This design was run with a modified .lib file in place of the original IHP SG13G2 PDK's. Gate delays, capacitances and power were changed (see the excerpt below), so these are not the results of the original IHP SG13G2. The PDK's .lef, .gds and wire RC files are unchanged.

--- src/rtl/toggle_cover_tracker_if.sv ---
// Sample/coverage bundle between the monitored design side and the toggle-cover tracker.
interface toggle_cover_tracker_if #(
  parameter int WIDTH = 32
);
  localparam int CNT_W = $clog2(WIDTH + 1);

  logic             sample_en;
  logic             clear;
  logic [WIDTH-1:0] signal;
  logic [WIDTH-1:0] valid;
  logic [WIDTH-1:0] rise_seen;
  logic [WIDTH-1:0] fall_seen;
  logic [CNT_W-1:0] covered_count;
  logic             all_covered;

  modport master (
    output sample_en, clear, signal,
    input  valid, rise_seen, fall_seen, covered_count, all_covered
  );
  modport slave (
    input  sample_en, clear, signal,
    output valid, rise_seen, fall_seen, covered_count, all_covered
  );
endinterface

--- src/rtl/toggle_cover_tracker.sv ---
// Per-bit sticky rise/fall toggle coverage with one-shot (or every-edge) valid pulses
// feeding the toggle-cover reporter, plus a registered covered-bit count.
module toggle_cover_lane #(
  parameter int ONESHOT = 1
) (
  input  logic clock,
  input  logic reset,
  input  logic clear,
  input  logic sample_en,
  input  logic prev_ok,
  input  logic sig,
  output logic rise_seen,
  output logic fall_seen,
  output logic valid,
  output logic done_next
);
  logic prev;
  logic detect, rise, fall, valid_next;

  assign detect    = sample_en & prev_ok & ~clear;
  assign rise      = detect & ~prev & sig;
  assign fall      = detect & prev & ~sig;
  assign done_next = (rise_seen | rise) & (fall_seen | fall);

  generate
    if (ONESHOT != 0) begin : g_oneshot
      assign valid_next = done_next & ~(rise_seen & fall_seen);
    end else begin : g_every
      assign valid_next = rise | fall;
    end
  endgenerate

  always_ff @(posedge clock) begin
    if (reset) begin
      prev      <= 1'b0;
      rise_seen <= 1'b0;
      fall_seen <= 1'b0;
      valid     <= 1'b0;
    end else begin
      if (sample_en) prev <= sig;
      if (clear) begin
        rise_seen <= 1'b0;
        fall_seen <= 1'b0;
        valid     <= 1'b0;
      end else begin
        rise_seen <= rise_seen | rise;
        fall_seen <= fall_seen | fall;
        valid     <= valid_next;
      end
    end
  end
endmodule

module toggle_cover_tracker #(
  parameter int WIDTH   = 32,
  parameter int ONESHOT = 1
) (
  input logic                  clock,
  input logic                  reset,
  toggle_cover_tracker_if.slave bus
);
  localparam int CNT_W = $clog2(WIDTH + 1);

  logic             prev_ok;
  logic [WIDTH-1:0] done_next;
  logic [CNT_W-1:0] done_cnt;
  logic [CNT_W-1:0] covered_count;
  logic             all_covered;

  genvar i;
  generate
    for (i = 0; i < WIDTH; i++) begin : g_lane
      toggle_cover_lane #(.ONESHOT(ONESHOT)) u_lane (
        .clock     (clock),
        .reset     (reset),
        .clear     (bus.clear),
        .sample_en (bus.sample_en),
        .prev_ok   (prev_ok),
        .sig       (bus.signal[i]),
        .rise_seen (bus.rise_seen[i]),
        .fall_seen (bus.fall_seen[i]),
        .valid     (bus.valid[i]),
        .done_next (done_next[i])
      );
    end
  endgenerate

  always_comb begin
    done_cnt = '0;
    for (int b = 0; b < WIDTH; b++) done_cnt = done_cnt + CNT_W'(done_next[b]);
  end

  // A clear cycle that also samples reloads prev, so that sample is the new baseline.
  always_ff @(posedge clock) begin
    if (reset) begin
      prev_ok       <= 1'b0;
      covered_count <= '0;
      all_covered   <= 1'b0;
    end else if (bus.clear) begin
      prev_ok       <= bus.sample_en;
      covered_count <= '0;
      all_covered   <= 1'b0;
    end else begin
      if (bus.sample_en) prev_ok <= 1'b1;
      covered_count <= done_cnt;
      all_covered   <= (done_cnt == CNT_W'(WIDTH));
    end
  end

  assign bus.covered_count = covered_count;
  assign bus.all_covered   = all_covered;
endmodule
--- src/flat_wrapper.sv ---
// flat-port wrapper written by rule: the top's interface ports become plain ports
module toggle_cover_tracker_flat 
#(
  parameter int WIDTH   = 32,
  parameter int ONESHOT = 1
)
  (clock, reset, bus_sample_en, bus_clear, bus_signal, bus_valid, bus_rise_seen, bus_fall_seen, bus_covered_count, bus_all_covered);
  toggle_cover_tracker_if #(.WIDTH(WIDTH)) bus_i ();
  input logic clock;
  input logic reset;
  input wire logic [$bits(bus_i.sample_en)-1:0] bus_sample_en;
  input wire logic [$bits(bus_i.clear)-1:0] bus_clear;
  input wire logic [$bits(bus_i.signal)-1:0] bus_signal;
  output wire logic [$bits(bus_i.valid)-1:0] bus_valid;
  output wire logic [$bits(bus_i.rise_seen)-1:0] bus_rise_seen;
  output wire logic [$bits(bus_i.fall_seen)-1:0] bus_fall_seen;
  output wire logic [$bits(bus_i.covered_count)-1:0] bus_covered_count;
  output wire logic [$bits(bus_i.all_covered)-1:0] bus_all_covered;
  assign bus_i.sample_en = bus_sample_en;
  assign bus_i.clear = bus_clear;
  assign bus_i.signal = bus_signal;
  assign bus_valid = bus_i.valid;
  assign bus_rise_seen = bus_i.rise_seen;
  assign bus_fall_seen = bus_i.fall_seen;
  assign bus_covered_count = bus_i.covered_count;
  assign bus_all_covered = bus_i.all_covered;
  toggle_cover_tracker #(.WIDTH(WIDTH), .ONESHOT(ONESHOT)) u_core (.clock(clock), .reset(reset), .bus(bus_i));
endmodule
--- config.mk ---
export PLATFORM = ihp-sg13g2
export DESIGN_NAME = toggle_cover_tracker_flat
export DESIGN_NICKNAME = d
export VERILOG_FILES = /design/src/rtl/toggle_cover_tracker_if.sv /design/src/rtl/toggle_cover_tracker.sv /design/src/flat_wrapper.sv
export SDC_FILE = /design/constraint.sdc
export NUM_CORES = 1
export LEC_CHECK = 0
export BUFFER_PORTS_ARGS = -buffer_cell sg13g2_buf_2
export CORE_AREA = 20 20 249 252
export DETAILED_ROUTE_END_ITERATION = 8
export DIE_AREA = 0 0 269 272
export LIB_FILES = /design/modified/sg13g2_stdcell_typ_1p20V_25C.lib
export MAX_ROUTING_LAYER = Metal4
export PLACE_DENSITY = 0.48
export SYNTH_ARGS = -nofsm -noshare
export SYNTH_HDL_FRONTEND = slang
export SYNTH_HIERARCHICAL = 1
export SYNTH_SLANG_ARGS = --single-unit
--- constraint.sdc ---
create_clock -name clock -period 2.9 [get_ports clock]
set_clock_uncertainty 0.1 [all_clocks]
set_input_delay 0.145 -clock clock [delete_from_list [all_inputs] [get_ports clock]]
set_output_delay 0.145 -clock clock [all_outputs]
set_load 0.1 [all_outputs]
--- ihp-sg13g2_excerpts/config.mk ---
# Some lines of ihp-sg13g2/config.mk
# The design's config.mk overrides what is set with ?=.
export DONT_USE_CELLS += \
sg13g2_lgcp_1 \
sg13g2_sighold \
sg13g2_slgcp_1 \
sg13g2_dfrbp_2
export MIN_ROUTING_LAYER    ?= Metal2
export MAX_ROUTING_LAYER    ?= Metal5
--- ihp-sg13g2_excerpts/tech.lef ---
# Some lines of ihp-sg13g2/lef/sg13g2_tech.lef
LAYER Metal1
  TYPE ROUTING ;
  DIRECTION HORIZONTAL ;
  PITCH 0.42 ;
  WIDTH 0.16 ;
END Metal1
LAYER Metal2
  TYPE ROUTING ;
  DIRECTION VERTICAL ;
  PITCH 0.48 ;
  WIDTH 0.20 ;
END Metal2
LAYER Metal3
  TYPE ROUTING ;
  DIRECTION HORIZONTAL ;
  PITCH 0.42 ;
  WIDTH 0.20 ;
END Metal3
LAYER Metal4
  TYPE ROUTING ;
  DIRECTION VERTICAL ;
  PITCH 0.48 ;
  WIDTH 0.20 ;
END Metal4
LAYER Metal5
  TYPE ROUTING ;
  DIRECTION HORIZONTAL ;
  PITCH 0.42 ;
  WIDTH 0.20 ;
END Metal5
# Some lines of ihp-sg13g2/lef/sg13g2_stdcell.lef
SITE CoreSite
  CLASS CORE ;
  SIZE 0.48 BY 3.78 ;
END CoreSite
--- ihp-sg13g2_excerpts/setRC.tcl ---
# Some lines of ihp-sg13g2/setRC.tcl
# Resistance in kohm and capacitance in pF, per um of wire. Final timing uses extracted values instead.
set_layer_rc -layer Metal2 -resistance 2.53519E-03 -capacitance 1.69121E-04
set_layer_rc -layer Metal3 -resistance 1.54329E-03 -capacitance 1.82832E-04
set_layer_rc -layer Metal4 -resistance 6.31424E-04 -capacitance 1.66454E-04
set_layer_rc -layer Metal5 -resistance 6.84051E-04 -capacitance 8.57431E-05
set_wire_rc -signal -resistance 2.07259E-03 -capacitance 1.73072E-04
set_wire_rc -clock -resistance 2.48603E-03 -capacitance 1.44812E-04
--- ihp-sg13g2_excerpts/modified/cells.lib ---
/* Modified .lib (not the original IHP SG13G2 values) */
/* Excerpt of the modified library that the flow read. Cells: for some kinds of gate, the type with
   the most instances after synthesis of the first run. Some cells of the worst setup path after
   synthesis of the first run are included. Some of that path's arcs have their delay table, with
   only the index points near the path's slews and loads. Where several tables fit an arc's edges,
   the slowest sets its delay; tables that set no delay on this path are left out. The other tables
   are samples, cut to their first index points. Everything else is left out. */
/* /design/modified/sg13g2_stdcell_typ_1p20V_25C.lib (modified) */
library (sg13g2_stdcell_typ_1p20V_25C) {
  delay_model : table_lookup;
  capacitive_load_unit (1,pf);
  leakage_power_unit : "1pW";
  time_unit : "1ns";
  voltage_unit : "1V";
  input_threshold_pct_fall : 50;
  input_threshold_pct_rise : 50;
  nom_voltage : 1.2;
  output_threshold_pct_fall : 50;
  output_threshold_pct_rise : 50;
  slew_lower_threshold_pct_fall : 20;
  slew_lower_threshold_pct_rise : 20;
  slew_upper_threshold_pct_fall : 80;
  slew_upper_threshold_pct_rise : 80;
  power_lut_template (POWER_7x7ds1) {
    variable_1 : input_transition_time;
    variable_2 : total_output_net_capacitance;
  }
  lu_table_template (TIMING_DELAY_7x7ds1) {
    variable_1 : input_net_transition;
    variable_2 : total_output_net_capacitance;
  }
  power_lut_template (passive_POWER_7x1ds1) {
    variable_1 : input_transition_time;
  }
  cell (sg13g2_a21o_1) {
    area : 12.7008;
    pin (X) {
      direction : "output";
      function : "((A1*A2)+B1)";
      max_capacitance : 0.3;
      timing () {
        related_pin : "A2";
        timing_sense : positive_unate;
        timing_type : combinational;
        when : "!B1";
        cell_rise (TIMING_DELAY_7x7ds1) {
          index_1 ("0.0186, 0.0966");
          index_2 ("0.001, 0.0234, 0.039");
          values ( \
            "0.0525084, 0.0962724, 0.123493", \
            "0.0731048, 0.117132, 0.144351" \
          );
        }
      }
    }
    pin (A1) {
      direction : "input";
      capacitance : 0.00244582;
    }
    pin (A2) {
      direction : "input";
      capacitance : 0.00252661;
    }
    pin (B1) {
      direction : "input";
      capacitance : 0.00236847;
    }
  }
  cell (sg13g2_a21oi_1) {
    area : 9.072;
    cell_leakage_power : 117.911;
    pin (Y) {
      direction : "output";
      function : "!((A1*A2)+B1)";
      max_capacitance : 0.3;
    }
    pin (A1) {
      direction : "input";
      capacitance : 0.00271253;
    }
    pin (A2) {
      direction : "input";
      capacitance : 0.00274454;
    }
    pin (B1) {
      direction : "input";
      capacitance : 0.00259046;
    }
  }
  cell (sg13g2_and2_1) {
    area : 9.072;
    cell_leakage_power : 114.216;
    pin (X) {
      direction : "output";
      function : "(A*B)";
      max_capacitance : 0.3;
      timing () {
        related_pin : "A";
        timing_sense : positive_unate;
        timing_type : combinational;
        cell_rise (TIMING_DELAY_7x7ds1) {
          index_1 ("0.0186, 0.0966");
          index_2 ("0.001, 0.0234, 0.039");
          values ( \
            "0.0470712, 0.0959082, 0.126937", \
            "0.0699259, 0.119454, 0.150429" \
          );
        }
      }
    }
    pin (A) {
      direction : "input";
      capacitance : 0.00226288;
    }
    pin (B) {
      direction : "input";
      capacitance : 0.00225715;
    }
  }
  cell (sg13g2_buf_8) {
    area : 23.5872;
    cell_leakage_power : 845.082;
    pin (X) {
      direction : "output";
      function : "A";
      max_capacitance : 2.4;
      timing () {
        related_pin : "A";
        timing_sense : positive_unate;
        timing_type : combinational;
        cell_rise (TIMING_DELAY_7x7ds1) {
          index_1 ("0.0186, 0.0966, 0.174");
          index_2 ("0.001, 0.1872");
          values ( \
            "0.0553117, 0.127424", \
            "0.0927417, 0.166018", \
            "0.117093, 0.192313" \
          );
        }
      }
    }
    pin (A) {
      direction : "input";
      capacitance : 0.00753789;
    }
  }
  cell (sg13g2_dfrbpq_1) {
    area : 48.9888;
    cell_leakage_power : 296.099;
    pin (Q) {
      direction : "output";
      function : "IQ";
      max_capacitance : 0.3;
      timing () {
        related_pin : "CLK";
        timing_sense : non_unate;
        timing_type : rising_edge;
        cell_rise (TIMING_DELAY_7x7ds1) {
          index_1 ("0.0186, 0.0966");
          index_2 ("0.0648, 0.108");
          values ( \
            "0.316537, 0.428907", \
            "0.352167, 0.464611" \
          );
        }
      }
    }
    pin (CLK) {
      direction : "input";
      capacitance : 0.0025758;
      internal_power () {
        rise_power (passive_POWER_7x1ds1) {
          index_1 ("0.0186, 0.0966, 0.174");
          values ( \
            "0.012041, 0.0116199, 0.0116487" \
          );
        }
      }
    }
    pin (D) {
      direction : "input";
      capacitance : 0.00132025;
    }
    pin (RESET_B) {
      direction : "input";
      capacitance : 0.00473059;
    }
    ff (IQ,IQN) {
      clear : "RESET_B'";
      clocked_on : "CLK";
      next_state : "D";
    }
  }
  cell (sg13g2_inv_1) {
    area : 5.4432;
    cell_leakage_power : 81.2741;
    pin (Y) {
      direction : "output";
      function : "!(A)";
      max_capacitance : 0.3;
      timing () {
        related_pin : "A";
        timing_sense : negative_unate;
        timing_type : combinational;
        cell_rise (TIMING_DELAY_7x7ds1) {
          index_1 ("0.0186, 0.0966, 0.174");
          index_2 ("0.001, 0.0234");
          values ( \
            "0.0162461, 0.0670686", \
            "0.0314684, 0.100629", \
            "0.0390728, 0.127214" \
          );
        }
      }
    }
    pin (A) {
      direction : "input";
      capacitance : 0.00229396;
    }
  }
  cell (sg13g2_mux2_1) {
    area : 18.144;
    cell_leakage_power : 221.705;
    pin (X) {
      direction : "output";
      function : "(!S*A0)+(S*A1)";
      max_capacitance : 0.3;
      timing () {
        related_pin : "S";
        timing_sense : negative_unate;
        timing_type : combinational;
        when : "(A0 * !A1)";
        cell_fall (TIMING_DELAY_7x7ds1) {
          index_1 ("0.0186, 0.0966, 0.174");
          index_2 ("0.001, 0.0234, 0.039");
          values ( \
            "0.0748478, 0.110529, 0.130038", \
            "0.0928757, 0.128518, 0.148093", \
            "0.104364, 0.139943, 0.159598" \
          );
        }
      }
    }
    pin (A0) {
      direction : "input";
      capacitance : 0.00261372;
    }
    pin (A1) {
      direction : "input";
      capacitance : 0.00271153;
    }
    pin (S) {
      direction : "input";
      capacitance : 0.00474729;
    }
  }
  cell (sg13g2_nand2b_1) {
    area : 9.072;
    cell_leakage_power : 86.1741;
    pin (Y) {
      direction : "output";
      function : "!(!A_N*B)";
      max_capacitance : 0.3;
      internal_power () {
        related_pin : "B";
        rise_power (POWER_7x7ds1) {
          index_1 ("0.0186, 0.0966, 0.174");
          index_2 ("0.001, 0.0234, 0.039");
          values ( \
            "0.00240375, 0.0025839, 0.00255308", \
            "0.00223354, 0.00242871, 0.00245714", \
            "0.00238695, 0.00235772, 0.00240078" \
          );
        }
      }
    }
    pin (A_N) {
      direction : "input";
      capacitance : 0.00230945;
    }
    pin (B) {
      direction : "input";
      capacitance : 0.00311613;
    }
  }
  cell (sg13g2_nand3_1) {
    area : 9.072;
    pin (Y) {
      direction : "output";
      function : "!(A*B*C)";
      max_capacitance : 0.3;
      timing () {
        related_pin : "C";
        timing_sense : negative_unate;
        timing_type : combinational;
        cell_rise (TIMING_DELAY_7x7ds1) {
          index_1 ("0.0186, 0.0966, 0.174");
          index_2 ("0.001, 0.0234");
          values ( \
            "0.016321, 0.0498649", \
            "0.0321119, 0.0725878", \
            "0.0412254, 0.091103" \
          );
        }
      }
    }
    pin (A) {
      direction : "input";
      capacitance : 0.00296616;
    }
    pin (B) {
      direction : "input";
      capacitance : 0.00309977;
    }
    pin (C) {
      direction : "input";
      capacitance : 0.00306855;
    }
  }
  cell (sg13g2_nor2_1) {
    area : 7.2576;
    cell_leakage_power : 73.8019;
    pin (Y) {
      direction : "output";
      function : "!(A+B)";
      max_capacitance : 0.3;
      timing () {
        related_pin : "B";
        timing_sense : negative_unate;
        timing_type : combinational;
        cell_fall (TIMING_DELAY_7x7ds1) {
          index_1 ("0.0966, 0.174, 0.3294");
          index_2 ("0.001, 0.0234");
          values ( \
            "0.0302375, 0.0838467", \
            "0.0381805, 0.10791", \
            "0.0482084, 0.143891" \
          );
        }
      }
    }
    pin (A) {
      direction : "input";
      capacitance : 0.0022501;
    }
    pin (B) {
      direction : "input";
      capacitance : 0.0021601;
    }
  }
  cell (sg13g2_o21ai_1) {
    area : 9.072;
    cell_leakage_power : 86.1152;
    pin (Y) {
      direction : "output";
      function : "!((A1+A2)*B1)";
      max_capacitance : 0.3;
      timing () {
        related_pin : "A1";
        timing_sense : negative_unate;
        timing_type : combinational;
        cell_rise (TIMING_DELAY_7x7ds1) {
          index_1 ("0.0186, 0.0966, 0.174");
          index_2 ("0.001, 0.0234");
          values ( \
            "0.0487943, 0.163248", \
            "0.0696043, 0.186903", \
            "0.0831353, 0.207148" \
          );
        }
      }
      internal_power () {
        related_pin : "B1";
        rise_power (POWER_7x7ds1) {
          index_1 ("0.0186, 0.0966, 0.174");
          index_2 ("0.001, 0.0234, 0.039");
          values ( \
            "0.00136365, 0.00177718, 0.00177104", \
            "0.00124016, 0.00158713, 0.0016185", \
            "0.00135955, 0.00147065, 0.00158044" \
          );
        }
      }
    }
    pin (A1) {
      direction : "input";
      capacitance : 0.00333783;
    }
    pin (A2) {
      direction : "input";
      capacitance : 0.00330719;
    }
    pin (B1) {
      direction : "input";
      capacitance : 0.00317753;
    }
  }
  cell (sg13g2_or3_1) {
    area : 12.7008;
    cell_leakage_power : 92.6615;
    pin (X) {
      direction : "output";
      function : "(A+B+C)";
      max_capacitance : 0.3;
    }
    pin (A) {
      direction : "input";
      capacitance : 0.00199756;
    }
    pin (B) {
      direction : "input";
      capacitance : 0.00194628;
    }
    pin (C) {
      direction : "input";
      capacitance : 0.00185037;
    }
  }
  cell (sg13g2_or4_1) {
    area : 14.5152;
    pin (X) {
      direction : "output";
      function : "(A+B+C+D)";
      max_capacitance : 0.3;
      timing () {
        related_pin : "B";
        timing_sense : positive_unate;
        timing_type : combinational;
        cell_rise (TIMING_DELAY_7x7ds1) {
          index_1 ("0.0186, 0.0966");
          index_2 ("0.001, 0.0234");
          values ( \
            "0.0520803, 0.105328", \
            "0.0843367, 0.137861" \
          );
        }
      }
    }
    pin (A) {
      direction : "input";
      capacitance : 0.00199264;
    }
    pin (B) {
      direction : "input";
      capacitance : 0.00192281;
    }
    pin (C) {
      direction : "input";
      capacitance : 0.00189758;
    }
    pin (D) {
      direction : "input";
      capacitance : 0.00183436;
    }
  }
  cell (sg13g2_tiehi) {
    area : 7.2576;
    cell_leakage_power : 44.7109;
    pin (L_HI) {
      direction : "output";
      function : "1";
    }
  }
  cell (sg13g2_xnor2_1) {
    area : 14.5152;
    cell_leakage_power : 165.552;
    pin (Y) {
      direction : "output";
      function : "!(A^B)";
      max_capacitance : 0.3;
      timing () {
        related_pin : "A";
        timing_sense : positive_unate;
        timing_type : combinational;
        when : "B";
        cell_rise (TIMING_DELAY_7x7ds1) {
          index_1 ("0.0186, 0.0966, 0.174, 0.3294, 0.6408");
          index_2 ("0.001, 0.0234, 0.039");
          values ( \
            "0.0503181, 0.0972231, 0.127072", \
            "0.0716979, 0.119282, 0.149278", \
            "0.0863224, 0.134674, 0.164785", \
            "0.10746, 0.157339, 0.187465", \
            "0.136667, 0.191419, 0.221409" \
          );
        }
      }
      timing () {
        related_pin : "A";
        timing_sense : non_unate;
        timing_type : combinational;
        cell_rise (TIMING_DELAY_7x7ds1) {
          index_1 ("0.0186, 0.0966, 0.174, 0.3294, 0.6408");
          index_2 ("0.001, 0.0234, 0.039");
          values ( \
            "0.0375333, 0.128626, 0.190679", \
            "0.0565371, 0.150822, 0.213127", \
            "0.0683426, 0.169993, 0.232836", \
            "0.0840972, 0.203903, 0.270782", \
            "0.103965, 0.2584, 0.335712" \
          );
        }
      }
    }
    pin (A) {
      direction : "input";
      capacitance : 0.0053407;
    }
    pin (B) {
      direction : "input";
      capacitance : 0.00483389;
    }
  }
}
# results with the modified .lib
# ---- The excerpt's cells in the synthesized netlist of the first run
# lib_cell count total_area_um2
set synth_cells_by_type {}
lappend synth_cells_by_type {nand2b_1 164 1487.8}
lappend synth_cells_by_type {dfrbpq_1 135 6613.5}
lappend synth_cells_by_type {nor2_1 86 624.2}
lappend synth_cells_by_type {o21ai_1 84 762.0}
lappend synth_cells_by_type {a21oi_1 82 743.9}
lappend synth_cells_by_type {and2_1 74 671.3}
lappend synth_cells_by_type {inv_1 74 402.8}
lappend synth_cells_by_type {a21o_1 47 596.9}
lappend synth_cells_by_type {or3_1 39 495.3}
lappend synth_cells_by_type {xnor2_1 38 551.6}
lappend synth_cells_by_type {tiehi 33 239.5}
lappend synth_cells_by_type {nand3_1 14 127.0}
lappend synth_cells_by_type {mux2_1 4 72.6}
lappend synth_cells_by_type {buf_8 3 70.8}
lappend synth_cells_by_type {or4_1 1 14.5}
lappend synth_cells_by_type {{types not in the excerpt (21)} 187 2037.5}
lappend synth_cells_by_type {{all cells} 1065 15511.2}

# ---- Worst setup path after synthesis of the first run, arc by arc
# No wires, ideal clock.
dict set report synth_launch {
  kind {register to register}
  launch_clk_at_ns 0.0000
}
# lib_cell arc edge_in_out input_transition_ns fanout output_load_pF arc_delay_ns t_out_ns
set synth_path_arcs {}
lappend synth_path_arcs {dfrbpq_1 {CLK -> Q} {rise -> rise} 0.0000 33 0.1042 0.4104 0.4104}
lappend synth_path_arcs {nand3b_1 {B -> Y} {rise -> fall} 0.4013 4 0.0110 0.1140 0.5245}
lappend synth_path_arcs {o21ai_1 {A1 -> Y} {fall -> rise} 0.0846 2 0.0048 0.0864 0.6108}
lappend synth_path_arcs {a21o_1 {A2 -> X} {rise -> rise} 0.0646 3 0.0103 0.0829 0.6937}
lappend synth_path_arcs {xnor2_1 {A -> Y} {rise -> rise} 0.0400 1 0.0048 0.0643 0.7580}
lappend synth_path_arcs {xnor2_1 {B -> Y} {rise -> rise} 0.0504 6 0.0196 0.1183 0.8763}
lappend synth_path_arcs {xnor2_1 {A -> Y} {rise -> rise} 0.1312 10 0.0309 0.1894 1.0658}
lappend synth_path_arcs {xnor2_1 {A -> Y} {rise -> rise} 0.1950 1 0.0048 0.0975 1.1633}
lappend synth_path_arcs {xnor2_1 {B -> Y} {rise -> rise} 0.0606 6 0.0250 0.1443 1.3076}
lappend synth_path_arcs {mux2_1 {S -> X} {rise -> fall} 0.1642 1 0.0043 0.1082 1.4158}
lappend synth_path_arcs {nor4_2 {A -> Y} {fall -> rise} 0.0210 7 0.0212 0.1631 1.5789}
lappend synth_path_arcs {nor2_1 {B -> Y} {rise -> fall} 0.1649 1 0.0029 0.0431 1.6220}
lappend synth_path_arcs {nand3_1 {C -> Y} {fall -> rise} 0.0300 1 0.0032 0.0221 1.6441}
lappend synth_path_arcs {nand4_1 {C -> Y} {rise -> fall} 0.0182 2 0.0066 0.0641 1.7082}
lappend synth_path_arcs {nor2_2 {A -> Y} {fall -> rise} 0.0566 9 0.0243 0.0867 1.7950}
lappend synth_path_arcs {or4_1 {B -> X} {rise -> rise} 0.0839 1 0.0032 0.0844 1.8794}
lappend synth_path_arcs {nand4_1 {D -> Y} {rise -> fall} 0.0217 1 0.0013 0.0450 1.9244}
dict set report synth_path_end {
  t_arrival_ns 1.9244
  required_time_ns 2.6856
  path_slack_ns 0.7612
}

# results with the modified .lib
==> results of run 1 <==
## area by class of cell
| class | count | area (um2) | area share |
|---|---|---|---|
| Clock buffer | 56 | 1570 | 0.0783 |
| Multi-Input combinational cell | 814 | 8100 | 0.404 |
| Timing Repair Buffer | 234 | 2370 | 0.118 |
| Inverter | 74 | 403 | 0.0201 |
| Tie cell | 135 | 980 | 0.0489 |
| Sequential cell | 135 | 6610 | 0.330 |
## state kept, by name, summed over array words and instances (netlist names)
register / cells
u_core/g_lane.u_lane/prev: 32
u_core/bus.covered_count: 6
u_core/prev_ok: 1
u_core/g_lane.u_lane/valid: 32
u_core/g_lane.u_lane/rise_seen: 32
u_core/g_lane.u_lane/fall_seen: 32
## worst register-to-register path, stage by stage (launching register included)
cell	delay, ns
dfrbpq_1	0.17
buf_4	0.12
buf_1	0.20
nand3b_1	0.12
o21ai_1	0.10
a21o_1	0.12
xnor2_1	0.08
xnor2_1	0.07
xnor2_1	0.12
xnor2_1	0.09
xnor2_1	0.19
mux2_1	0.12
nor4_2	0.19
nor2_1	0.05
nand3_1	0.03
nand4_1	0.08
nor2_2	0.06
buf_1	0.13
or3_1	0.09
nand4_1	0.05
## layout by cell type (no fill, tap or decap), types with 2 or more instances in the layout
cell	instances
xor2_1	10
o21ai_1	84
buf_8	34
nand2b_1	164
nor2_1	86
buf_2	149
tiehi	135
buf_1	47
mux2_1	4
buf_16	16
a221oi_1	3
mux2_2	2
nand3_1	14
or2_1	10
nor4_1	4
and2_1	74
a22oi_1	3
nand4_1	10
inv_1	74
nand3b_1	65
a21o_1	47
nor3_1	9
buf_4	2
a21oi_1	82
or3_1	39
or2_2	2
and3_1	3
dfrbpq_1	135
nand2_1	54
dlygate4sd3_1	42
xnor2_1	38
## path summary, 6_finish.rpt
kind / from / endpoint / slack, ns / cells after the start
worst max-delay path: bus_clear / u_core/bus.covered_count[4] / 0.37 / 23
worst min-delay path: u_core/g_lane[15].u_lane/prev / u_core/g_lane[15].u_lane/prev / 0.16 / 2
worst max register to register: u_core/prev_ok / u_core/bus.covered_count[4] / 0.49 / 19
worst min register to register: u_core/g_lane[15].u_lane/prev / u_core/g_lane[15].u_lane/prev / 0.16 / 2
## power groups by stage
stage | Clock (mW) | Sequential, mW | Combinational [mW]
after floorplan | 0 | 2.84 | 0.117
after global placement | 0 | 2.82 | 0.236
after detailed placement | 0 | 2.82 | 0.235
after CTS | 3.05 | 2.80 | 0.283
after global routing | 3.14 | 2.80 | 0.309
final | 2.99 | 2.80 | 0.282
## logic make-up (layout without fill, tap and decap cells)
group / after synthesis / count (layout) / synth area share
DFF: 135 / 135 / 0.426
other: 33 / 135 / 0.0154
muxes: 6 / 6 / 0.00725
and+or+nand+nor: 541 / 541 / 0.330
buffers and inverters: 83 / 364 / 0.0360
xor gates and xnor gates: 48 / 48 / 0.0449
AOI/OAI and AO/OA: 219 / 219 / 0.140
## routing by layer
metal | up-vias | wire length, um | share of wire
Metal1 | 4264 | - | -
Metal2 | 3407 | 16300 | 0.50
Metal3 | 62 | 16000 | 0.49
Metal4 | 0 | 249 | 0.0076
Metal5 | - | 0 | 0
## repair_timing
| item | in CTS | in global routing |
|---|---|---|
| gates resized for setup | 0 | 0 |
| setup buffers | 0 | 0 |
| hold buffers | 42 | 0 |
| hold endpoints to repair | 128 | 0 |
## per-stage QoR
| stage | setup slack [ns] | utilization |
|---|---|---|
| finish | 0.375 | 0.387 |
| global route | 0.151 | 0.387 |
| CTS | 0.372 | 0.387 |
| detailed placement | 0.378 | 0.343 |
| global placement | 0.418 | 0.343 |
| floorplan | 0.761 | - |
==> summary.md, run 1 <==
| Metric | Value |
|---|---|
| # clock sinks | approximately 140 |
| FILL cells | about 3.3k |
| Num CTS Buffers | 49 |
| Fin crit share | 0.871 |
| First-pass GRT wire length | 49,800 um |
| Cell count after synthesis | 1,065 |
| DP Wirelength | 25,900 um |
| Root Driver | buf_8 |
| Yosys reg bits | about 140 |
| Post-synth top cells | nand2b_1, dfrbpq_1, nor2_1 |
| Top cell type's share of synthesized area | 0.426 |
| Mean Syn Cell Area | 14.6 um2 |
| Switching Fraction | 0.135 |
| Failing checks | fanout limit |
| RSZ-0062 raised after global routing | false |
| Fin nets | 1,479 |
| Largest net degree at the start of global routing | 17 |
| Top-count cell post-synth | nand2b_1 |
| Grt total ovfl | 0 |
| Critical Path Slowest Stage Cell | dlygate4sd3_1 |
| Num rows | 60 |
| Insertion delay to the later sink of the worst-skew pair | 0.35 ns |
| CTS tree | built |
| CP arrival | 2.66 ns |
| Die Area | 73,200 um2 |
| Relative slew slack | 0.906 |
| Cell repeated most along the worst path | buf_1 |
| Max-cap violations | 0 |
| Tapcells | 0 |
| Critical Path End Type | flip-flop |
| Buf/Inv on CP | 7 |
| Sequential power share | 0.462 |
| Clock transition at path regs | 0.02 ns |
| Comb power frac | 0.046 |
| Inst Count DP | approximately 1.4k |
| Top cell family by delay on the critical path | buffers and inverters |
| Synth Cell Area | 15,500 um2 |
| Boundary Pins | 139 |
| Achievable Freq | roughly 0.4 GHz |
| Pint | 5.25 mW |
| Worst Setup Start Kind | primary input |
| Clock Power Share | 0.492 |
| Synth Warn # | 36 |
| Placed inst area | 17,800 um2 |
| Routed WL per cell | 22.5 um |
| Ant diodes | 0 |
| VDD IR-drop max | 8.09 mV |
| Gpl congestion | 0.628 |
| DRT Wirelength | 32,600 um |
| Metal3 GRT Util | 0.104 |
| Req. time, crit path | 3.03 ns |
| Total Routing Usage GR | 0.0805 |
| Vias/cell | 5.34 |
| Post-synthesis sequential area ratio | 0.426 |
| Largest fanout on the critical path | 8 |
| DRT iter0 DRCs | roughly 180 |
| TNS Setup | 0 ns |
| Metal4 usage | 0 |
| CTS H-tree lvls | 5 |
| Gr busiest metal | Metal2 |
| Worst hold path class | reg -> reg |
| Die Wd | 269 um |
| Number of global-route vias before repair | ~8k |
| Min Hold Slack | 0.158 ns |
| Core Area | 51,800 um2 |
| Die span in y | 272 um |
| Ratio of cells with drive above 1 in the final layout | 0.145 |
| Initial Util | 0.299 |
| Critical Path, Cell by Cell | dlygate4sd3_1, buf_2, buf_1, buf_2, nand3b_1, o21ai_1, a21o_1, xor2_1, xnor2_1, xnor2_1, xnor2_1, buf_1, or2_1, a221oi_1, nand4_1, nand3_1, buf_1, a21o_1, nand4_1, nor2_2, buf_1, or3_1, nand4_1 |
| Drt drc | 0 |
| Final Non-Filler Cells | 1,448 |
| Min Tclk post-route | 2.53 ns |
| Global-route track usage on Metal2 | 0.130 |
| Port bufs | approximately 140 |
| Top cells by area, synth | dfrbpq_1, nand2b_1, nand3b_1, o21ai_1, a21oi_1 |
| CTS Buffer Depth | 3 |
| Synthesis-to-layout area growth | 29.1% |
| Drt first pass iters | 4 |
| Max-fanout violation count | 1 |
| Final Cell Area | 20,000 um2 |
| CP Class | in -> reg |
| Post-route ant nets | 0 |
| Pwr/cell area | 303 nW/um2 |
| Outcome | finished with violations |
| Netlist cell types | 36 |
| Final Hold Fails | 0 |
| Primary FF master, synth | dfrbpq_1 |
| Tightest Pin Transition | 0.236 ns |
| DR vias | approximately 7.7k |
| Static Leak | 1640 nW |
| Setup violators final | 0 |
| Net switching power | 0.817 mW |
| Yosys top cell by area | dfrbpq_1 |
| Pwr Total | 6.07 mW |
| Slew Limit Fails | 0 |
| Slowest stage delay, CP | approximately 0.36 ns |
| Initial antenna violation count | 0 |
Power figures use the tool's default switching activity.
==> run 2: changes to the inputs <==
--- a/config.mk
+++ b/config.mk
@@ -11,7 +11,7 @@
 export DIE_AREA = 0 0 269 272
 export LIB_FILES = /design/modified/sg13g2_stdcell_typ_1p20V_25C.lib
 export MAX_ROUTING_LAYER = Metal4
-export PLACE_DENSITY = 0.48
+export PLACE_DENSITY = 0.5
 export SYNTH_ARGS = -nofsm -noshare
 export SYNTH_HDL_FRONTEND = slang
 export SYNTH_HIERARCHICAL = 1
==> constraint.sdc (replaced) <==
create_clock -name clock -period 2.05 [get_ports clock]
set_clock_uncertainty 0.1 [all_clocks]
set_input_delay 0.1025 -clock clock [delete_from_list [all_inputs] [get_ports clock]]
set_output_delay 0.1025 -clock clock [all_outputs]
set_load 0.1 [all_outputs]
# results with the modified .lib
==> run 2 against run 1 <==
  * The run ends with fanout limit, setup timing unresolved
  * Flip-flop and latch count unchanged
  * Count of clock-buffer cells in the layout unchanged
  * Sequential power up 41%
  * Critical path depth up 4
  * Global-route usage up 0.66 points
  * Sequential share of layout area down 3.1 points
  * Utilization up 4.0 points
  * Cell count up 16%
  * Die area unchanged
  * First-iteration DRC count up 51%
  * Critical endpoint is now u_core/g_lane[28].u_lane/fall_seen
==> summary.md, run 2 (synthesis results as in run 1) <==
| Metric | Value |
|---|---|
| Hold path endpoint | u_core/g_lane[5].u_lane/valid |
| Pwr/cell area | around 390 nW/um2 |
| Pwr Total | 8.67 mW |
| Root Driver | buf_8 |
| Max-cap violations | 0 |
| DR vias | 8,558 |
| Synthesis-to-layout area growth | 42.5% |
| Switching Fraction | 0.136 |
| Gpl congestion | 0.633 |
| Commonest non-fill, non-tap cells in the layout | buf_1, buf_2, nand2b_1 |
| Setup violators final | 4 |
| Number of global-route vias before repair | 8,716 |
| Outcome | finished with violations |
| Pint | 7.49 mW |
| DRT iter0 DRCs | roughly 280 |
| Ratio of cells with drive above 1 in the final layout | 0.152 |
| Num rows | 60 |
| FILL cells | 3,306 |
| Req. time, crit path | 2.19 ns |
| Critical Path End Type | flip-flop |
| Largest net degree at the start of global routing | 17 |
| Drt drc | 0 |
| Slew Limit Fails | 0 |
| Initial antenna violation count | 0 |
| Insertion delay to the later sink of the worst-skew pair | 0.35 ns |
| Fin nets | 1,705 |
| Comb power frac | 0.055 |
| RSZ-0062 raised after global routing | true |
| Initial Util | 0.299 |
| Post-route ant nets | 0 |
| Net switching power | 1.18 mW |
| Most common cell after layout, fill and taps aside | buf_1 |
| Relative slew slack | 0.907 |
| Max-fanout violation count | 1 |
| CTS Buffer Depth | 3 |
| DP Worst Slack | -0.128 ns |
| Hold path depth | 5 |
| Grt total ovfl | 0 |
| Die span in y | 272 um |
| CTS H-tree lvls | 5 |
| R2R Path Start | u_core/prev_ok |
| VDD IR-drop max | between 9 and 10 mV |
| Routed WL per cell | 21.1 um |
| CP Class | reg -> reg |
| Boundary Pins | 139 |
| Num CTS Buffers | 49 |
| TNS Setup | -0.351 ns |
| Core Area | between 50,000 and 60,000 um2 |
| Setup ws final | -0.207 ns |
| Min Hold Slack | 0.0146 ns |
| DRT Wirelength | 35,400 um |
| Fin crit share | 1.10 |
| Final Hold Fails | 0 |
| Clock transition at path regs | 0.03 ns |
| First-pass GRT wire length | about 54,000 um |
| Ant diodes | 0 |
| Vias/cell | 5.11 |
| Worst hold path class | in -> reg |
| Largest fanout on the critical path | 4 |
| CP arrival | 2.39 ns |
| Achievable Freq | approximately 0.44 GHz |
| Worst Reg-to-Reg Cells | 27 |
| Hold Crit Start | bus_clear |
| Worst reg-to-reg setup slack | -0.21 ns |
| Failing checks | fanout limit, setup timing |
| # clock sinks | 135 |
| Drt first pass iters | 4 |
| Tightest Pin Transition | 0.233 ns |
| Port bufs | 138 |
| Worst Setup Start Kind | flip-flop |
| Total Routing Usage GR | 0.0871 |
| Tapcells | 0 |
| Die Area | 73,200 um2 |
| CTS tree | built |
| Min Tclk post-route | 2.26 ns |
| R2r endpoint | u_core/g_lane[28].u_lane/fall_seen |
| Sequential power share | 0.457 |
| Static Leak | about 1600 nW |
| Clock Power Share | 0.488 |
| Die Wd | 269 um |
| DP Wirelength | 27,300 um |
==> run 2: cell count changes in the layout (fill, tap and decap cells not counted), sizes merged <==
cell,previous run,this run
buf,248,467
dlygate4sd3,42,49
==> run 2: worst max path at each step <==
stage,cells after the start,slack (ns),end,startpoint
after detailed placement,21,-0.13,u_core/bus.covered_count[3],bus_sample_en
final,27,-0.21,u_core/g_lane[28].u_lane/fall_seen,u_core/prev_ok
after floorplan,16,0.003,u_core/bus.covered_count[3],u_core/g_lane[27].u_lane/fall_seen
after CTS,19,-0.03,u_core/bus.covered_count[3],u_core/prev_ok
after global placement,18,-0.11,u_core/bus.covered_count[2],bus_sample_en
after global routing,27,-0.37,u_core/g_lane[28].u_lane/fall_seen,u_core/prev_ok
==> run 2: routing by layer <==
layer   vias up  routed length, um  GRT usage
Metal4        0                548    0.00184
Metal2     3726              18900      0.149
Metal5        -                  0          -
Metal1     4732                  -          -
Metal3      100              16000      0.105
==> run 2: per-stage QoR <==
step | std cells | area (um2) | utilization
6_report | 1674 | 22100 | 0.427
5_1_grt | 1674 | 22100 | 0.427
4_1_cts | 1652 | 21800 | 0.421
3_5_place_dp | 1489 | 18900 | 0.365
3_3_place_gp | 1489 | 18900 | 0.365
2_1_floorplan | 1167 | 16300 | -
==> run 2: cell type report <==
type / instances / area (um2) / share of cell area
Clock buffer: 56 / 1570 / 0.0709
Timing Repair Buffer: 460 / 4390 / 0.199
Tie cell: 135 / 980 / 0.0443
Multi-Input combinational cell: 814 / 8150 / 0.369
Sequential cell: 135 / 6620 / 0.299
Inverter: 74 / 403 / 0.0182
==> run 2: power by group through the flow <==
stage | registers (mW) | clock network (mW) | logic [mW]
final | 3.96 | 4.23 | 0.477
after global routing | 3.97 | 4.44 | 0.521
after CTS | 3.96 | 4.30 | 0.464
after detailed placement | 4.00 | 0 | 0.369
after global placement | 4.00 | 0 | 0.367
after floorplan | 4.02 | 0 | 0.166
==> run 2: what timing repair did <==
action | CTS | global route
endpoints found under the hold margin | 129 | 0
endpoints found under the setup margin | 5 | 9
hold buffers | 49 | 0
gates resized for setup | 15 | 21
pin swaps | 30 | 37
setup buffers | 58 | 36
==> run 2: worst max-delay path, stage by stage, from the launching register on <==
cell and delay [ns]:
dfrbpq_2 0.19, buf_8 0.08, buf_8 0.07, buf_8 0.06
nand3b_1 0.06, o21ai_1 0.09, buf_1 0.09, buf_1 0.06
buf_1 0.06, buf_1 0.06, buf_1 0.06, buf_1 0.06
buf_1 0.07, buf_1 0.08, buf_1 0.07, buf_1 0.06
buf_1 0.06, buf_1 0.06, buf_1 0.07, buf_1 0.08
buf_1 0.08, buf_1 0.07, buf_1 0.07, buf_1 0.06
buf_1 0.07, buf_1 0.08, buf_1 0.06, and2_1 0.05
==> run 3: changes to the inputs <==
--- a/config.mk
+++ b/config.mk
@@ -6,12 +6,13 @@
 export NUM_CORES = 1
 export LEC_CHECK = 0
 export BUFFER_PORTS_ARGS = -buffer_cell sg13g2_buf_2
-export CORE_AREA = 20 20 249 252
+export CORE_AREA = 18 18 191 194
 export DETAILED_ROUTE_END_ITERATION = 8
-export DIE_AREA = 0 0 269 272
+export DIE_AREA = 0 0 209 212
 export LIB_FILES = /design/modified/sg13g2_stdcell_typ_1p20V_25C.lib
 export MAX_ROUTING_LAYER = Metal4
-export PLACE_DENSITY = 0.5
+export PLACE_DENSITY = 0.79
+export RECOVER_POWER = 100
 export SYNTH_ARGS = -nofsm -noshare
 export SYNTH_HDL_FRONTEND = slang
 export SYNTH_HIERARCHICAL = 1
# results with the modified .lib
==> run 3 against run 2 <==
  * The flow still finishes with violations (fanout limit, setup timing)
  * Sequential share of layout area rose by 1.6 points
  * Total power fell by 1.1%
  * Count of clock-buffer cells in the layout did not move
  * Combinational power fell by 7.1%
  * Worst setup slack improved by 0.16 ns
  * Routed wire length fell by 9.1%
  * Global-route usage rose by 4.7 points
  * Cell count fell by 7.7%
  * Maximum frequency rose by 7.8%
  * Register-to-register slack improved by 0.18 ns
  * Largest cell class unchanged
==> summary.md, run 3 (synthesis results as in run 1) <==
| Metric | Value |
|---|---|
| Final Cell Area | 21,000 um2 |
| CP Class | in -> reg |
| Crit. Startpoint | bus_sample_en |
| Num CTS Buffers | 49 |
| Core Area | 30,000 um2 |
| Clock transition at path regs | 0.02 ns |
| Critical Path End Type | flip-flop |
| R2r endpoint | u_core/bus.covered_count[4] |
| Largest net degree at the start of global routing | 17 |
| Drt drc | 0 |
| Vias/cell | 5.46 |
| Tapcells | 0 |
| CP arrival | 2.23 ns |
| Fin crit share | 1.02 |
| Achievable Freq | 0.478 GHz |
| WL Metal2 | between 15,000 and 20,000 um |
| Worst Setup Start Kind | primary input |
| Req. time, crit path | approximately 2.2 ns |
| RSZ-0062 raised after global routing | true |
| Setup ws final | -0.0436 ns |
| CTS tree | built |
| CP endpoint | u_core/bus.covered_count[4] |
| Die Wd | approximately 210 um |
| Placed inst area | about 18,000 um2 |
| Commonest non-fill, non-tap cells in the layout | nand2b_1, buf_2, tiehi |
| Max-cap violations | 0 |
| Max-fanout violation count | 1 |
| Synthesis-to-layout area growth | 35.3% |
| Routed Metal4 length | 1030 um |
| DRT iter0 DRCs | 491 |
| R2R Path Start | u_core/prev_ok |
| Initial antenna violation count | 0 |
| Root Driver | buf_8 |
| First-pass GRT wire length | 51,000 um |
| Final Hold Fails | 0 |
| Initial Util | 0.518 |
| Ratio of cells with drive above 1 in the final layout | 0.152 |
| # clock sinks | 135 |
| Routed Metal3 length | 13,500 um |
| Hold path depth | 5 |
| Top cell family by delay on the critical path | buffers and inverters |
| Buf/Inv on CP | 6 |
| Cell repeated most along the worst path | buf_2 |
| VDD IR-drop max | about 19 mV |
| Slowest stage delay, CP | ~0.40 ns |
| CTS Buffer Depth | 3 |
| Pwr/cell area | 409 nW/um2 |
| Critical Path Slowest Stage Cell | dlygate4sd3_1 |
| Final Non-Filler Cells | 1,545 |
| Total Routing Usage GR | 0.134 |
| Die Area | 44,300 um2 |
| Ant diodes | 0 |
| Die span in y | 212 um |
| Boundary Pins | between 100 and 150 |
| Outcome | finished with violations |
| Port bufs | 138 |
| Static Leak | 580 nW |
| Inst Count DP | 1,417 |
| Failing checks | fanout limit, setup timing |
| Drt first pass iters | 4 |
| DP Wirelength | around 25,000 um |
| Gpl congestion | around 0.65 |
| Setup violators final | 2 |
| Grt total ovfl | 0 |
| Tightest Pin Transition | 0.228 ns |
| CTS H-tree lvls | 5 |
| Routed WL per cell | approximately 21 um |
| Cell depth of the worst setup path | 22 |
| Number of global-route vias before repair | 8,330 |
| Most common cell after layout, fill and taps aside | nand2b_1 |
| Worst hold path class | in -> reg |
| DR vias | 8,443 |
| Worst reg-to-reg setup slack | -0.03 ns |
| Post-route ant nets | 0 |
| Slew Limit Fails | 0 |
| Insertion delay to the later sink of the worst-skew pair | between 0.3 and 0.4 ns |
| Largest fanout on the critical path | 7 |
| DRT Wirelength | 32,100 um |
| Min Tclk post-route | about 2.1 ns |
| Worst Reg-to-Reg Cells | 19 |
| Relative slew slack | 0.909 |
| Num rows | between 40 and 50 |
| Critical Path, Cell by Cell | buf_2, buf_8, dlygate4sd3_1, nand3b_1, o21ai_1, a21o_1, xnor2_1, xnor2_1, buf_2, o21ai_1, and4_1, xor2_1, and3_1, or3_1, nand3_1, buf_2, nand3_1, nand4_1, nor2_2, buf_2, nand4_1, nand4_1 |
| Fin nets | 1,576 |
-- run 3: changes by cell type in the layout (fill, tap and decap cells not counted), moves of 2 or more --
cell	delta
buf_8	-8
a21o_1	+3
a21o_2	-3
dlygate4sd3_1	+4
a21oi_1	+2
a21oi_2	-2
buf_1	-121
buf_2	-2
-- run 3: cell type report --
cell class,count,area [um2]
Inverter,74,403
Sequential cell,135,6620
Tie cell,135,980
Multi-Input combinational cell,814,8110
Fill cell,1492,8970
Timing Repair Buffer,331,3310
Clock buffer,56,1570
-- run 3: repair_timing --
| item | 4_1_cts | 5_1_grt |
|---|---|---|
| hold buffers | 53 | 0 |
| endpoints found under the setup margin | 4 | 5 |
| endpoints found under the hold margin | 130 | 0 |
| resized for setup | 5 | 9 |
| setup buffers | 7 | 12 |
| pin swaps | 9 | 16 |
-- run 3: worst min path at each step --
stage	slack, ns	startpoint	endpoint
after floorplan	0.05	reset	u_core/g_lane[0].u_lane/prev
after global placement	0.15	u_core/g_lane[10].u_lane/prev	u_core/g_lane[10].u_lane/prev
after detailed placement	0.15	bus_signal[26]	u_core/g_lane[26].u_lane/prev
after CTS	0.002	bus_sample_en	u_core/prev_ok
after global routing	0.01	bus_sample_en	u_core/prev_ok
final	0.02	bus_sample_en	u_core/prev_ok
-- run 3: routing by layer --
metal   part of all wire  vias to the layer above  track usage
Metal1                 -                     4476            -
Metal2              0.55                     3764        0.252
Metal3              0.42                      203        0.144
Metal4             0.032                        0      0.00181
Metal5                 0                        -            -
-- run 3: worst register-to-register path, stage delays in order, from the launching register on --
cell and delay, ns:
dfrbpq_2 0.20, buf_8 0.09, nand3b_1 0.07, o21ai_1 0.10, a21o_1 0.10, xor2_1 0.10
buf_1 0.09, xnor2_1 0.11, o21ai_1 0.07, a221oi_1 0.11, xnor2_1 0.15, or3_1 0.10
nand3_1 0.10, buf_2 0.12, nand3_1 0.02, nand4_1 0.07, nor2_2 0.08, buf_2 0.10
nand4_1 0.06, nand4_1 0.03
-- run 3: through the flow --
stage	utilization	worst slack [ns]	hold WS [ns]	power, mW	TNS, ns
floorplan	-	0.00343	0.0452	4.18	0
detailed placement	0.613	-0.0941	0.151	4.34	-0.324
global placement	0.613	-0.0180	0.148	4.33	-0.0433
CTS	0.696	0.00342	0.00189	8.60	0
finish	0.700	-0.0436	0.0228	8.58	-0.0700
global route	0.700	-0.167	0.0112	8.79	-0.654
-- run 3: where the power goes --
group,total [mW],internal (mW),switching (mW)
sequential,3.97,3.94,0.0225
combinational,0.443,0.246,0.196
clock,4.17,3.27,0.896
